**src/rtl/branch_resolver.sv**
```systemverilog
// Two-stage branch resolver: S1 captures the request, S2 holds the resolved result.
// The condition is evaluated from the S1 registers. All outputs are driven from S2 registers.
// The optional statistics counters are built only when BRANCH_RESOLVER_STATS_EN is defined.
module branch_resolver #(
   parameter int unsigned OPD_LENGTH  = 32,
   parameter int unsigned ADDR_LENGTH = 32
) (
   input  logic                   clk,
   input  logic                   rst_n,
   input  logic                   flush,
   input  logic                   in_valid,
   output logic                   in_ready,
   input  logic [3:0]             br_op,
   input  logic [OPD_LENGTH-1:0]  opd1,
   input  logic [OPD_LENGTH-1:0]  opd2,
   input  logic [ADDR_LENGTH-1:0] pc,
   input  logic [ADDR_LENGTH-1:0] offset,
   output logic                   out_valid,
   input  logic                   out_ready,
   output logic                   out_taken,
   output logic [ADDR_LENGTH-1:0] out_target,
   output logic [ADDR_LENGTH-1:0] out_next_pc,
   output logic                   out_illegal,
   output logic                   out_misaligned
`ifdef BRANCH_RESOLVER_STATS_EN
   ,
   output logic [31:0]            stat_total,
   output logic [31:0]            stat_taken
`endif
);

   logic                   s1_valid_q, s1_valid_d;
   logic [3:0]             s1_op_q, s1_op_d;
   logic [OPD_LENGTH-1:0]  s1_opd1_q, s1_opd1_d, s1_opd2_q, s1_opd2_d;
   logic [ADDR_LENGTH-1:0] s1_pc_q, s1_pc_d, s1_off_q, s1_off_d;

   logic                   s2_valid_q, s2_valid_d;
   logic                   s2_taken_q, s2_taken_d;
   logic [ADDR_LENGTH-1:0] s2_target_q, s2_target_d, s2_next_q, s2_next_d;
   logic                   s2_illegal_q, s2_illegal_d;
   logic                   s2_mis_q, s2_mis_d;

   logic                   accept, s2_load, drain;
   logic                   cond, illegal, taken, misaligned;
   logic [ADDR_LENGTH-1:0] target, fallthru, next_pc;

   // in_ready is held low during reset and flush; S1 frees whenever S2 can take its content
   assign in_ready = rst_n && !flush && (!s1_valid_q || !s2_valid_q || out_ready);
   assign accept   = in_valid && in_ready;
   assign s2_load  = s1_valid_q && (!s2_valid_q || out_ready);
   assign drain    = s2_valid_q && out_ready;

   // Branch condition and result fields from the S1 registers
   always_comb begin
      cond    = 1'b0;
      illegal = (s1_op_q[2:1] == 2'b10);
      case (s1_op_q[2:0])
         3'b000:  cond = (s1_opd1_q == s1_opd2_q);
         3'b001:  cond = (s1_opd1_q != s1_opd2_q);
         3'b010:  cond = ($signed(s1_opd1_q) >= $signed(s1_opd2_q));
         3'b011:  cond = ($signed(s1_opd1_q) <  $signed(s1_opd2_q));
         3'b110:  cond = (s1_opd1_q >= s1_opd2_q);
         3'b111:  cond = (s1_opd1_q <  s1_opd2_q);
         default: cond = 1'b0;
      endcase
      // Illegal encodings are never taken, even with bit3 set
      taken      = !illegal && (s1_op_q[3] || cond);
      target     = s1_pc_q + s1_off_q;
      fallthru   = s1_pc_q + ADDR_LENGTH'(4);
      next_pc    = taken ? target : fallthru;
      misaligned = taken && (target[1:0] != 2'b00);
   end

   // Next-state for both stages; flush kills both valid flags and blocks data loads
   always_comb begin
      s1_valid_d   = s1_valid_q;
      s1_op_d      = s1_op_q;
      s1_opd1_d    = s1_opd1_q;
      s1_opd2_d    = s1_opd2_q;
      s1_pc_d      = s1_pc_q;
      s1_off_d     = s1_off_q;
      s2_valid_d   = s2_valid_q;
      s2_taken_d   = s2_taken_q;
      s2_target_d  = s2_target_q;
      s2_next_d    = s2_next_q;
      s2_illegal_d = s2_illegal_q;
      s2_mis_d     = s2_mis_q;
      if (flush) begin
         s1_valid_d = 1'b0;
         s2_valid_d = 1'b0;
      end else begin
         if (accept) begin
            s1_valid_d = 1'b1;
            s1_op_d    = br_op;
            s1_opd1_d  = opd1;
            s1_opd2_d  = opd2;
            s1_pc_d    = pc;
            s1_off_d   = offset;
         end else if (s2_load) begin
            s1_valid_d = 1'b0;
         end
         if (s2_load) begin
            s2_valid_d   = 1'b1;
            s2_taken_d   = taken;
            s2_target_d  = target;
            s2_next_d    = next_pc;
            s2_illegal_d = illegal;
            s2_mis_d     = misaligned;
         end else if (drain) begin
            s2_valid_d = 1'b0;
         end
      end
   end

   // Pipeline registers with asynchronous clear
   always_ff @(posedge clk or negedge rst_n) begin
      if (!rst_n) begin
         s1_valid_q   <= 1'b0;
         s1_op_q      <= '0;
         s1_opd1_q    <= '0;
         s1_opd2_q    <= '0;
         s1_pc_q      <= '0;
         s1_off_q     <= '0;
         s2_valid_q   <= 1'b0;
         s2_taken_q   <= 1'b0;
         s2_target_q  <= '0;
         s2_next_q    <= '0;
         s2_illegal_q <= 1'b0;
         s2_mis_q     <= 1'b0;
      end else begin
         s1_valid_q   <= s1_valid_d;
         s1_op_q      <= s1_op_d;
         s1_opd1_q    <= s1_opd1_d;
         s1_opd2_q    <= s1_opd2_d;
         s1_pc_q      <= s1_pc_d;
         s1_off_q     <= s1_off_d;
         s2_valid_q   <= s2_valid_d;
         s2_taken_q   <= s2_taken_d;
         s2_target_q  <= s2_target_d;
         s2_next_q    <= s2_next_d;
         s2_illegal_q <= s2_illegal_d;
         s2_mis_q     <= s2_mis_d;
      end
   end

   assign out_valid      = s2_valid_q;
   assign out_taken      = s2_taken_q;
   assign out_target     = s2_target_q;
   assign out_next_pc    = s2_next_q;
   assign out_illegal    = s2_illegal_q;
   assign out_misaligned = s2_mis_q;

`ifdef BRANCH_RESOLVER_STATS_EN
   logic [31:0] stat_total_q, stat_total_d, stat_taken_q, stat_taken_d;

   // Handshake counters; they count every drain and ignore flush
   always_comb begin
      stat_total_d = stat_total_q;
      stat_taken_d = stat_taken_q;
      if (drain) begin
         stat_total_d = stat_total_q + 32'd1;
         if (s2_taken_q) stat_taken_d = stat_taken_q + 32'd1;
      end
   end

   // Counter registers
   always_ff @(posedge clk or negedge rst_n) begin
      if (!rst_n) begin
         stat_total_q <= '0;
         stat_taken_q <= '0;
      end else begin
         stat_total_q <= stat_total_d;
         stat_taken_q <= stat_taken_d;
      end
   end

   assign stat_total = stat_total_q;
   assign stat_taken = stat_taken_q;
`endif

endmodule
```
**config.mk**
```make
export PLATFORM = asap7
export DESIGN_NAME = branch_resolver
export DESIGN_NICKNAME = d
export VERILOG_FILES = /design/src/rtl/branch_resolver.sv
export SDC_FILE = /design/constraint.sdc
export NUM_CORES = 1
export LEC_CHECK = 0
export ABC_AREA = 1
export BUFFER_PORTS_ARGS = -buffer_cell BUFx4_ASAP7_75t_R
export CORE_ASPECT_RATIO = 1.4
export CORE_UTILIZATION = 31
export CORNER = BC
export CTS_CLUSTER_DIAMETER = 8
export CTS_CLUSTER_SIZE = 30
export DETAILED_ROUTE_END_ITERATION = 12
export PLACE_DENSITY_LB_ADDON = 0.25
export SKIP_LAST_GASP = 1
export SLEW_MARGIN = 15
export SYNTH_ARGS = -nofsm -noshare
export SYNTH_HDL_FRONTEND = slang
export SYNTH_SLANG_ARGS = --single-unit
```
**constraint.sdc**
```tcl
# times in ps, capacitances in fF
create_clock -name clk -period 390 [get_ports clk]
set_input_delay 39 -clock clk [delete_from_list [all_inputs] [get_ports clk]]
set_output_delay 39 -clock clk [all_outputs]
set_load 2 [all_outputs]
```
==> summary by stage, run 1 <==
Outcome
The flow ran to the end, and the final reports show no timing, DRC or antenna violations.

STA
For the pin with the worst max-slew slack, the measured transition is 183 ps. The clock skew after layout is roughly 6.2 ps. Setup repair after global routing left no endpoint under its margin. Adding up every negative setup slack in the final design gives 0 ps. The max-slew violation count is 0. The routed design could run at a clock period as short as 323 ps. Dividing the final minimum period by the clock period gives roughly 83%. The total of endpoints with negative setup slack in the final report is 0. The final hold violation count is 0. The maximum achievable frequency is between 3000 and 4000 MHz. The relative slew slack is 42.7%.

Final layout
The sequential cell area is ~76 µm². The number of fill cells is about 3,100. Cells with a size suffix above 1 make up between 20% and 30% of the layout.

The leading cell type in the layout, fill and taps excluded is INVx1_ASAP7_75t_R. After the last flow step, the layout net total stands at around 2,200. The repair_antennas step left the layout with diodes totalling 0. Summing all multi-input logic gate instances after layout gives between 100 and 150 µm². Leaving out fill and tap cells, the most frequent cells in the layout are INVx1_ASAP7_75t_R, NOR2x1_ASAP7_75t_R, BUFx4_ASAP7_75t_R. The area added between synthesis and finish is 26.1%.

Yosys
The post-synth design cell area is 198 µm². Synthesis inferred about 200 register bits. The cell type with the highest aggregate area in the netlist is DFFASRHQNx1_ASAP7_75t_R. The number of warnings printed during yosys synthesis is 1.

After synthesis, the cell types taking the most area are DFFASRHQNx1_ASAP7_75t_R, NOR2x1_ASAP7_75t_R, AO21x1_ASAP7_75t_R. The cell count after synthesis is between 1,500 and 2,000. The number of different library cells in the post-synthesis netlist is 35. A synthesized cell averages between 0.1 and 0.15 µm². The portion of synthesized cell area occupied by the leading cell type is between 30 and 40%. The share of the Yosys chip area taken by registers is 38.6%.

Power
The total power per unit cell area is about 15,000 mW/mm². The peak supply drop is 4.55 mV. The total power of the final layout is 3620 µW. In this run the static leakage power is 0.131 µW.

Routing
The number of search-and-repair iterations in the first detailed-routing pass is 4. After detailed routing, the average wire length per cell comes to between 1.5 and 2 µm. The initial detailed-routing violation count is ~190.

The total via count after detailed routing is 13,685. The total wire length after detailed routing is between 4 and 5 mm. The antenna violation net count after detailed routing is 0. The count of unresolved DRC violations after routing is 0. In the routed layout, each cell is associated on average with a via count of roughly 6.0.

Hold path
The startpoint identified for the worst hold timing path is opd1[29]. The worst hold path depth is 3. The worst hold path terminates at s1_opd1_q[29]. The worst min-delay path class is input port to register.

Global routing
The via count of the first global-routing pass is 13,537. The total overflow left after global routing is 0. Entering global routing, the biggest net connects 73 pins. The total global routing track utilization is between 7 and 8%.

The first global-routing pass estimated roughly 7.0 mm of wire.

Floorplan
The initialized floorplan defines 110 standard-cell rows. The core area is about 630 µm². Pin placement for this block handled between 200 and 250 I/O pins.

The floorplan step set the die width to 23.3 µm. The die covers 744 µm². The chip height is roughly 32 µm. The initial utilization of the core area, before any placement, comes to between 30 and 40%.

Clock network
The number of clock buffers added by TritonCTS is 16. The clock passes through at most 3 buffers. In this run the number of H-tree levels came out at 1. The clock tree from TritonCTS is built. The clock transition at the registers of the reported paths is 14 ps.

The number of buffers added for setup after CTS is 0. The clock latency on the worst-skew pair is 66 ps. Counting every sink on the clock net gives between 200 and 250. The clock root buffer is BUFx8_ASAP7_75t_R.

Placement
At the end of routability-driven placement, the weighted congestion stood at 0.540. The half-perimeter wire length of the detailed placement result is roughly 3.6 mm. The count of buffers added on input and output ports is approximately 210.

Setup path
On the worst path, the slowest cell contributes a delay of ~66 ps. The startpoint of the most critical register-to-register path is s1_pc_q[2]. The category of the worst setup path capture point is a register.

For this design, the slowest cell found on the critical path is DFFASRHQNx1_ASAP7_75t_R. The type of the setup path with the least slack is register to register. STA puts the critical path data arrival time at 372 ps. For the worst flop-to-flop path, the logic depth is 13. Walking the worst path, the cells encountered are NOR2x2 > NAND3x2 > NOR3x2 > NAND3x2 > NOR3x2 > NAND2x2 > NOR2x2 > NAND2x2 > NOR2x2 > NAND2x1 > XOR2x1 > NOR2x1 > OAI21x1.

Data on the critical path is required at its endpoint by between 400 and 500 ps. Among the stages of the critical path, the cell type that occurs most often is NOR2x2_ASAP7_75t_R. The type of element launching the critical path is a register. The largest fanout on the critical path is 7. The worst register-to-register path ends at out_next_pc[28]. The reg2reg setup slack is about 67 ps.

Job
The total of max-cap violations is 0.
-- synthesized netlist by cell type (all sizes together) --
| library cell | n |
|---|---|
| AND2 | 41 |
| AND3 | 77 |
| AND5 | 1 |
| AO21 | 191 |
| AO32 | 1 |
| AOI21 | 72 |
| BUF | 71 |
| DFFASRHQN | 201 |
| FA | 1 |
| INV | 234 |
| MAJ | 7 |
| NAND2 | 141 |
| NAND3 | 9 |
| NOR2 | 224 |
| NOR3 | 3 |
| OA21 | 15 |
| OA211 | 2 |
| OAI21 | 105 |
| OAI22 | 1 |
| OR4 | 2 |
| OR5 | 1 |
| TIEHI | 1 |
| XNOR2 | 30 |
| XOR2 | 82 |
-- worst max-delay path, delay by kind of cell (launching register included) --
| family | cells | cell delay (ps) |
|---|---|---|
| XOR/XNOR | 1 | 19 |
| AO/OA/AOI/OAI | 1 | 11 |
| AND/OR/NAND/NOR | 11 | 202 |
| flip-flops | 1 | 66 |
-- stage by stage --
step / hold WS (ps) / instances / worst slack [ps] / instance area (µm²) / util [%]
finish: 2.72 / 2274 / 67.2 / 249 / 39.4
global placement: 48.4 / 2081 / 72.4 / 229 / 36.3
global route: 0.0657 / 2274 / 49.1 / 249 / 39.4
floorplan: 22.1 / 1713 / 103 / 206 / -
CTS: 0.00355 / 2273 / 64.4 / 249 / 39.4
detailed placement: 48.5 / 2081 / 71.1 / 229 / 36.3
-- how the worst max path moves through the flow --
stage / start / end / cells after the start
floorplan: s1_opd1_q[31] / out_next_pc[2] / 14
global placement: s1_opd2_q[13] / out_next_pc[2] / 16
detailed placement: s1_pc_q[2] / out_next_pc[28] / 13
CTS: s1_pc_q[2] / out_next_pc[28] / 13
global route: s1_pc_q[2] / out_next_pc[28] / 13
finish: s1_pc_q[2] / out_next_pc[28] / 13
-- cell type report --
cell class	instances	share of cell area, %
clock buffers	19	2.14
well taps	220	2.58
inverters	234	4.17
flip-flops and latches	201	30.6
repair buffers	384	13.8
clock inverters	9	0.948
tie cells	201	3.53
multi-input cells	1006	42.3
-- repair_timing --
action,CTS,global route
gates resized for setup,0,0
endpoints found under the hold margin,157,1
hold buffers,164,1
-- routing by layer --
metal	part of all wire [%]	routed length [µm]	GRT usage (%)
M6	0	0	0
M5	3.4	152	1.76
M4	6.2	279	1.77
M7	0	0	0
M3	51	2290	15.7
M2	39	1760	16.5
-- power by group --
part           leakage (µW)  internal (µW)  switching, µW
registers            0.0230            938            192
clock network       0.00664            415            365
logic                 0.101            846            859
-- cell families after synthesis --
group / after synthesis / share of synthesized area (%)
fa+ha+maj: 8 / 0.568
simple gates: 499 / 23.5
buf+inv: 305 / 8.18
other cells: 1 / 0.0221
compound gates: 387 / 19.9
flops: 201 / 38.6
xor+xnor: 112 / 9.20
-- sequential cells by signal, indices dropped and copies added, names as in the netlist --
name,cells
out_valid,1
out_illegal,1
out_next_pc,32
out_taken,1
s1_pc_q,32
out_target,32
s1_off_q,32
s1_opd1_q,32
s1_valid_q,1
s1_opd2_q,32
s1_op_q,4
out_misaligned,1
(Power assumes the default switching activity.)
==> run 2: changes to the inputs <==
==> constraint.sdc (replaced) <==
# times in ps, capacitances in fF
create_clock -name clk -period 333 [get_ports clk]
set_input_delay 33.3 -clock clk [delete_from_list [all_inputs] [get_ports clk]]
set_output_delay 33.3 -clock clk [all_outputs]
set_load 2 [all_outputs]
==> summary by stage, run 2 (same netlist as run 1, synthesis figures left out) <==
Outcome
Result of the run: finished, final reports clean (unchanged).

Floorplan
The I/O pin count came to 206 (unchanged). The full die area is 744 µm² (unchanged). The placement row count is 110 (unchanged). The initial standard-cell utilization of the core is 31.3% (unchanged). The core area is 632 µm² (unchanged).

The die extent in x was 23.3 µm (unchanged). The chip height is 31.9 µm (unchanged).

Routing
The number of search-and-repair iterations in the first detailed-routing pass came to 4 (unchanged). The routed length per placed instance came to 1.93 µm (was 1.97 µm). The mean number of vias per cell is 5.93 (was 6.02). The M2 wire length is 1.74 mm (was 1.76 mm). The sum of M4 wire segment lengths after detailed routing is 300 µm (was 279 µm).

The total wire length after detailed routing came to 4.51 mm (was 4.48 mm). The total via count after detailed routing is 13,836 (was 13,685). The antenna violation net count after detailed routing came to 0 (unchanged).

The count of unresolved DRC violations after routing is 0 (unchanged). The initial detailed-routing violation count is 127 (was 188). The M3 routed wirelength is 2.30 mm (was 2.29 mm).

Clock network
The maximum level of the CTS H-tree is 1 (unchanged). The clock transition at the registers of the reported paths was 19 ps (was 14 ps). The number of buffers added for setup after CTS was 0 (unchanged).

The clock latency on the worst-skew pair is 68 ps (was 66 ps). The post-cts resize count is 0 (unchanged). The number of clock buffers inserted by TritonCTS is 17 (was 16). The clock net sink count came to 201 (unchanged). The clock root buffer is BUFx8_ASAP7_75t_R (unchanged).

The clock tree from TritonCTS was built (unchanged). The count of hold-fix buffers inserted at cts was 209 (was 164). The maximum buffer depth of the clock tree is 3 (unchanged).

Setup path
Worst-path cell chain: XNOR2x2 > NAND2x1 > NOR2x2 > NAND2x2 > NOR2x1 > NAND2x2 > OAI21x1 > OAI21x1 > NOR2x1 > NAND2x1 > OAI21x1 > NAND2x1 > BUFx6f > NOR2x1 > OAI21x1 (was NOR2x2 > NAND3x2 > NOR3x2 > NAND3x2 > NOR3x2 > NAND2x2 > NOR2x2 > NAND2x2 > NOR2x2 > NAND2x1 > XOR2x1 > NOR2x1 > OAI21x1). The largest fanout on the critical path was 22 (was 7). The worst path arrival time is 361 ps (was 372 ps).

The length in cells of the worst reg-to-reg path is 15 (was 13). The type of the setup path with the least slack is register to register (unchanged). The terminus of the critical flop-to-flop path is out_next_pc[28] (unchanged). The reg2reg setup slack was 22 ps (was 67 ps). The critical path's top delay family is simple AND/OR/NAND/NOR gates (unchanged). The type of element launching the critical path is a register (unchanged).

The category of the worst setup path capture point is a register (unchanged). The startpoint of the most critical register-to-register path is s1_opd2_q[15] (was s1_pc_q[2]). The cell with the biggest individual delay on the critical path is DFFASRHQNx1_ASAP7_75t_R (unchanged). The required time at the worst-slack endpoint is 383 ps (was 440 ps).

The critical path's largest stage delay is 56 ps (was 66 ps). The most prevalent standard cell on the critical path is OAI21x1_ASAP7_75t_R (was NOR2x2_ASAP7_75t_R). The buffering stage count on the worst path with inverters included is 1 (was 0).

Final layout
The leading cell type in the layout, fill and taps excluded is INVx1_ASAP7_75t_R (unchanged). The ratio of cells with drive above 1 in the final layout came to 31.8% (was 29.7%). The final antenna diode count is 0 (unchanged). The area added between synthesis and finish was 29.1% (was 26.1%). The final cell count without fillers is 2,335 (was 2,274).

Top library cells by usage in the layout, fill and taps aside: INVx1_ASAP7_75t_R, NOR2x1_ASAP7_75t_R, BUFx2_ASAP7_75t_R (was INVx1_ASAP7_75t_R, NOR2x1_ASAP7_75t_R, BUFx4_ASAP7_75t_R). The final layout net count came to 2,242 (was 2,182).

Hold path
The critical hold path startpoint is opd1[14] (was opd1[29]). The worst min-delay path class is input port to register (unchanged). The end point of the worst hold path is s1_opd1_q[14] (was s1_opd1_q[29]). The worst hold path depth is 4 (was 3).

STA
The clock skew after layout is 6.66 ps (was 6.19 ps). The final hold violation count is 0 (unchanged). The relative slew slack is 34.8% (was 42.7%). The max-slew violation count was 0 (unchanged). The share of the cycle needed by the critical path after routing is 93.4% (was 82.8%). The total of endpoints with negative setup slack in the final report is 0 (unchanged).

The post-route minimum period was 311 ps (was 323 ps). The transition time of the tightest slew-check pin is 209 ps (was 183 ps). The worst hold slack is 4.02 ps (was 2.72 ps). The maximum achievable frequency is 3220 MHz (was 3100 MHz). The setup TNS after final layout was 0 ps (unchanged). Setup repair after global routing missed its margin: false (unchanged).

Placement
The final weighted congestion of routability-driven global placement is 0.549 (was 0.540). The half-perimeter wire length of the detailed placement result is 3.60 mm (was 3.58 mm). The number of buffers added on ports was 205 (unchanged). The cell total after placement was 2,093 (was 2,081).

Global routing
The remaining global-route overflow is 0 (unchanged). The first-pass GRT wire length is 7.09 mm (was 7.01 mm). The via count of the first global-routing pass is 13,806 (was 13,537).

The pin count of the biggest net entering global routing was 89 (was 73). The total global routing track utilization is 7.48% (was 7.37%).

Job
The total of max-cap violations came to 0 (unchanged).

Power
The leakage power total is 0.135 µW (was 0.131 µW). The total power per unit cell area is 16,900 mW/mm² (was 14,500 mW/mm²). The peak supply drop is 5.55 mV (was 4.55 mV).
==> run 2: cell types whose count changed in the layout (fill, tap and decap cells not counted), sizes merged <==
| cell | before | now |
|---|---|---|
| CKINVDC | 5 | 9 |
| BUF | 403 | 461 |
| INV | 238 | 237 |
==> run 2: through the flow <==
| stage | area (µm²) | setup WS (ps) | power, µW | util (%) |
|---|---|---|---|---|
| global placement | 231 | 29.2 | 3310 | 36.5 |
| CTS | 255 | 22.2 | 4350 | 40.3 |
| finish | 255 | 22.1 | 4310 | 40.4 |
| detailed placement | 231 | 27.9 | 3320 | 36.5 |
| global route | 255 | 6.74 | 4480 | 40.4 |
| floorplan | 206 | 46.3 | 2860 | - |
==> run 2: routing by layer <==
metal  GRT usage (%)  share of wire, %  vias to the layer above
M1                 -                 -                     5696
M2              16.6                39                     7520
M3              16.0                51                      504
M4              1.90               6.7                      116
M5              1.83               3.6                        0
M6                 0                 0                        0
M7                 0                 0                        -
==> run 2: where the power goes <==
| part | internal, µW | switching, µW | leakage, µW |
|---|---|---|---|
| registers | 1100 | 216 | 0.0230 |
| logic | 1010 | 1020 | 0.105 |
| clock network | 499 | 468 | 0.00718 |
==> run 2: area by class of cell <==
cell class                 instances  area (µm²)
clock buffer                      18        5.25
tap                              220        6.42
timing repair buffer             443        39.1
inverter                         234        10.4
fill                            3318         377
clock inverter                    12        3.70
multi-input combinational       1006         105
tie                              201        8.79
sequential                       201        76.2
==> run 2: worst max-delay path by stage <==
stage | startpoint | to | slack, ps | cells after the start
2_1_floorplan | s1_opd1_q[31] | out_next_pc[2] | 46 | 14
3_3_place_gp | s1_opd2_q[13] | out_next_pc[28] | 29 | 16
3_5_place_dp | s1_opd2_q[15] | out_next_pc[1] | 28 | 15
4_1_cts | s1_opd2_q[15] | out_next_pc[28] | 22 | 15
5_1_grt | s1_opd2_q[11] | out_next_pc[2] | 7 | 16
6_report | s1_opd2_q[15] | out_next_pc[28] | 22 | 15
==> run 2: tightest hold or removal path: stages <==
cell and delay (ps):
BUFx2_ASAP7_75t_R 11, BUFx4_ASAP7_75t_R 17, AND3x1_ASAP7_75t_R 12, AO21x1_ASAP7_75t_R 12
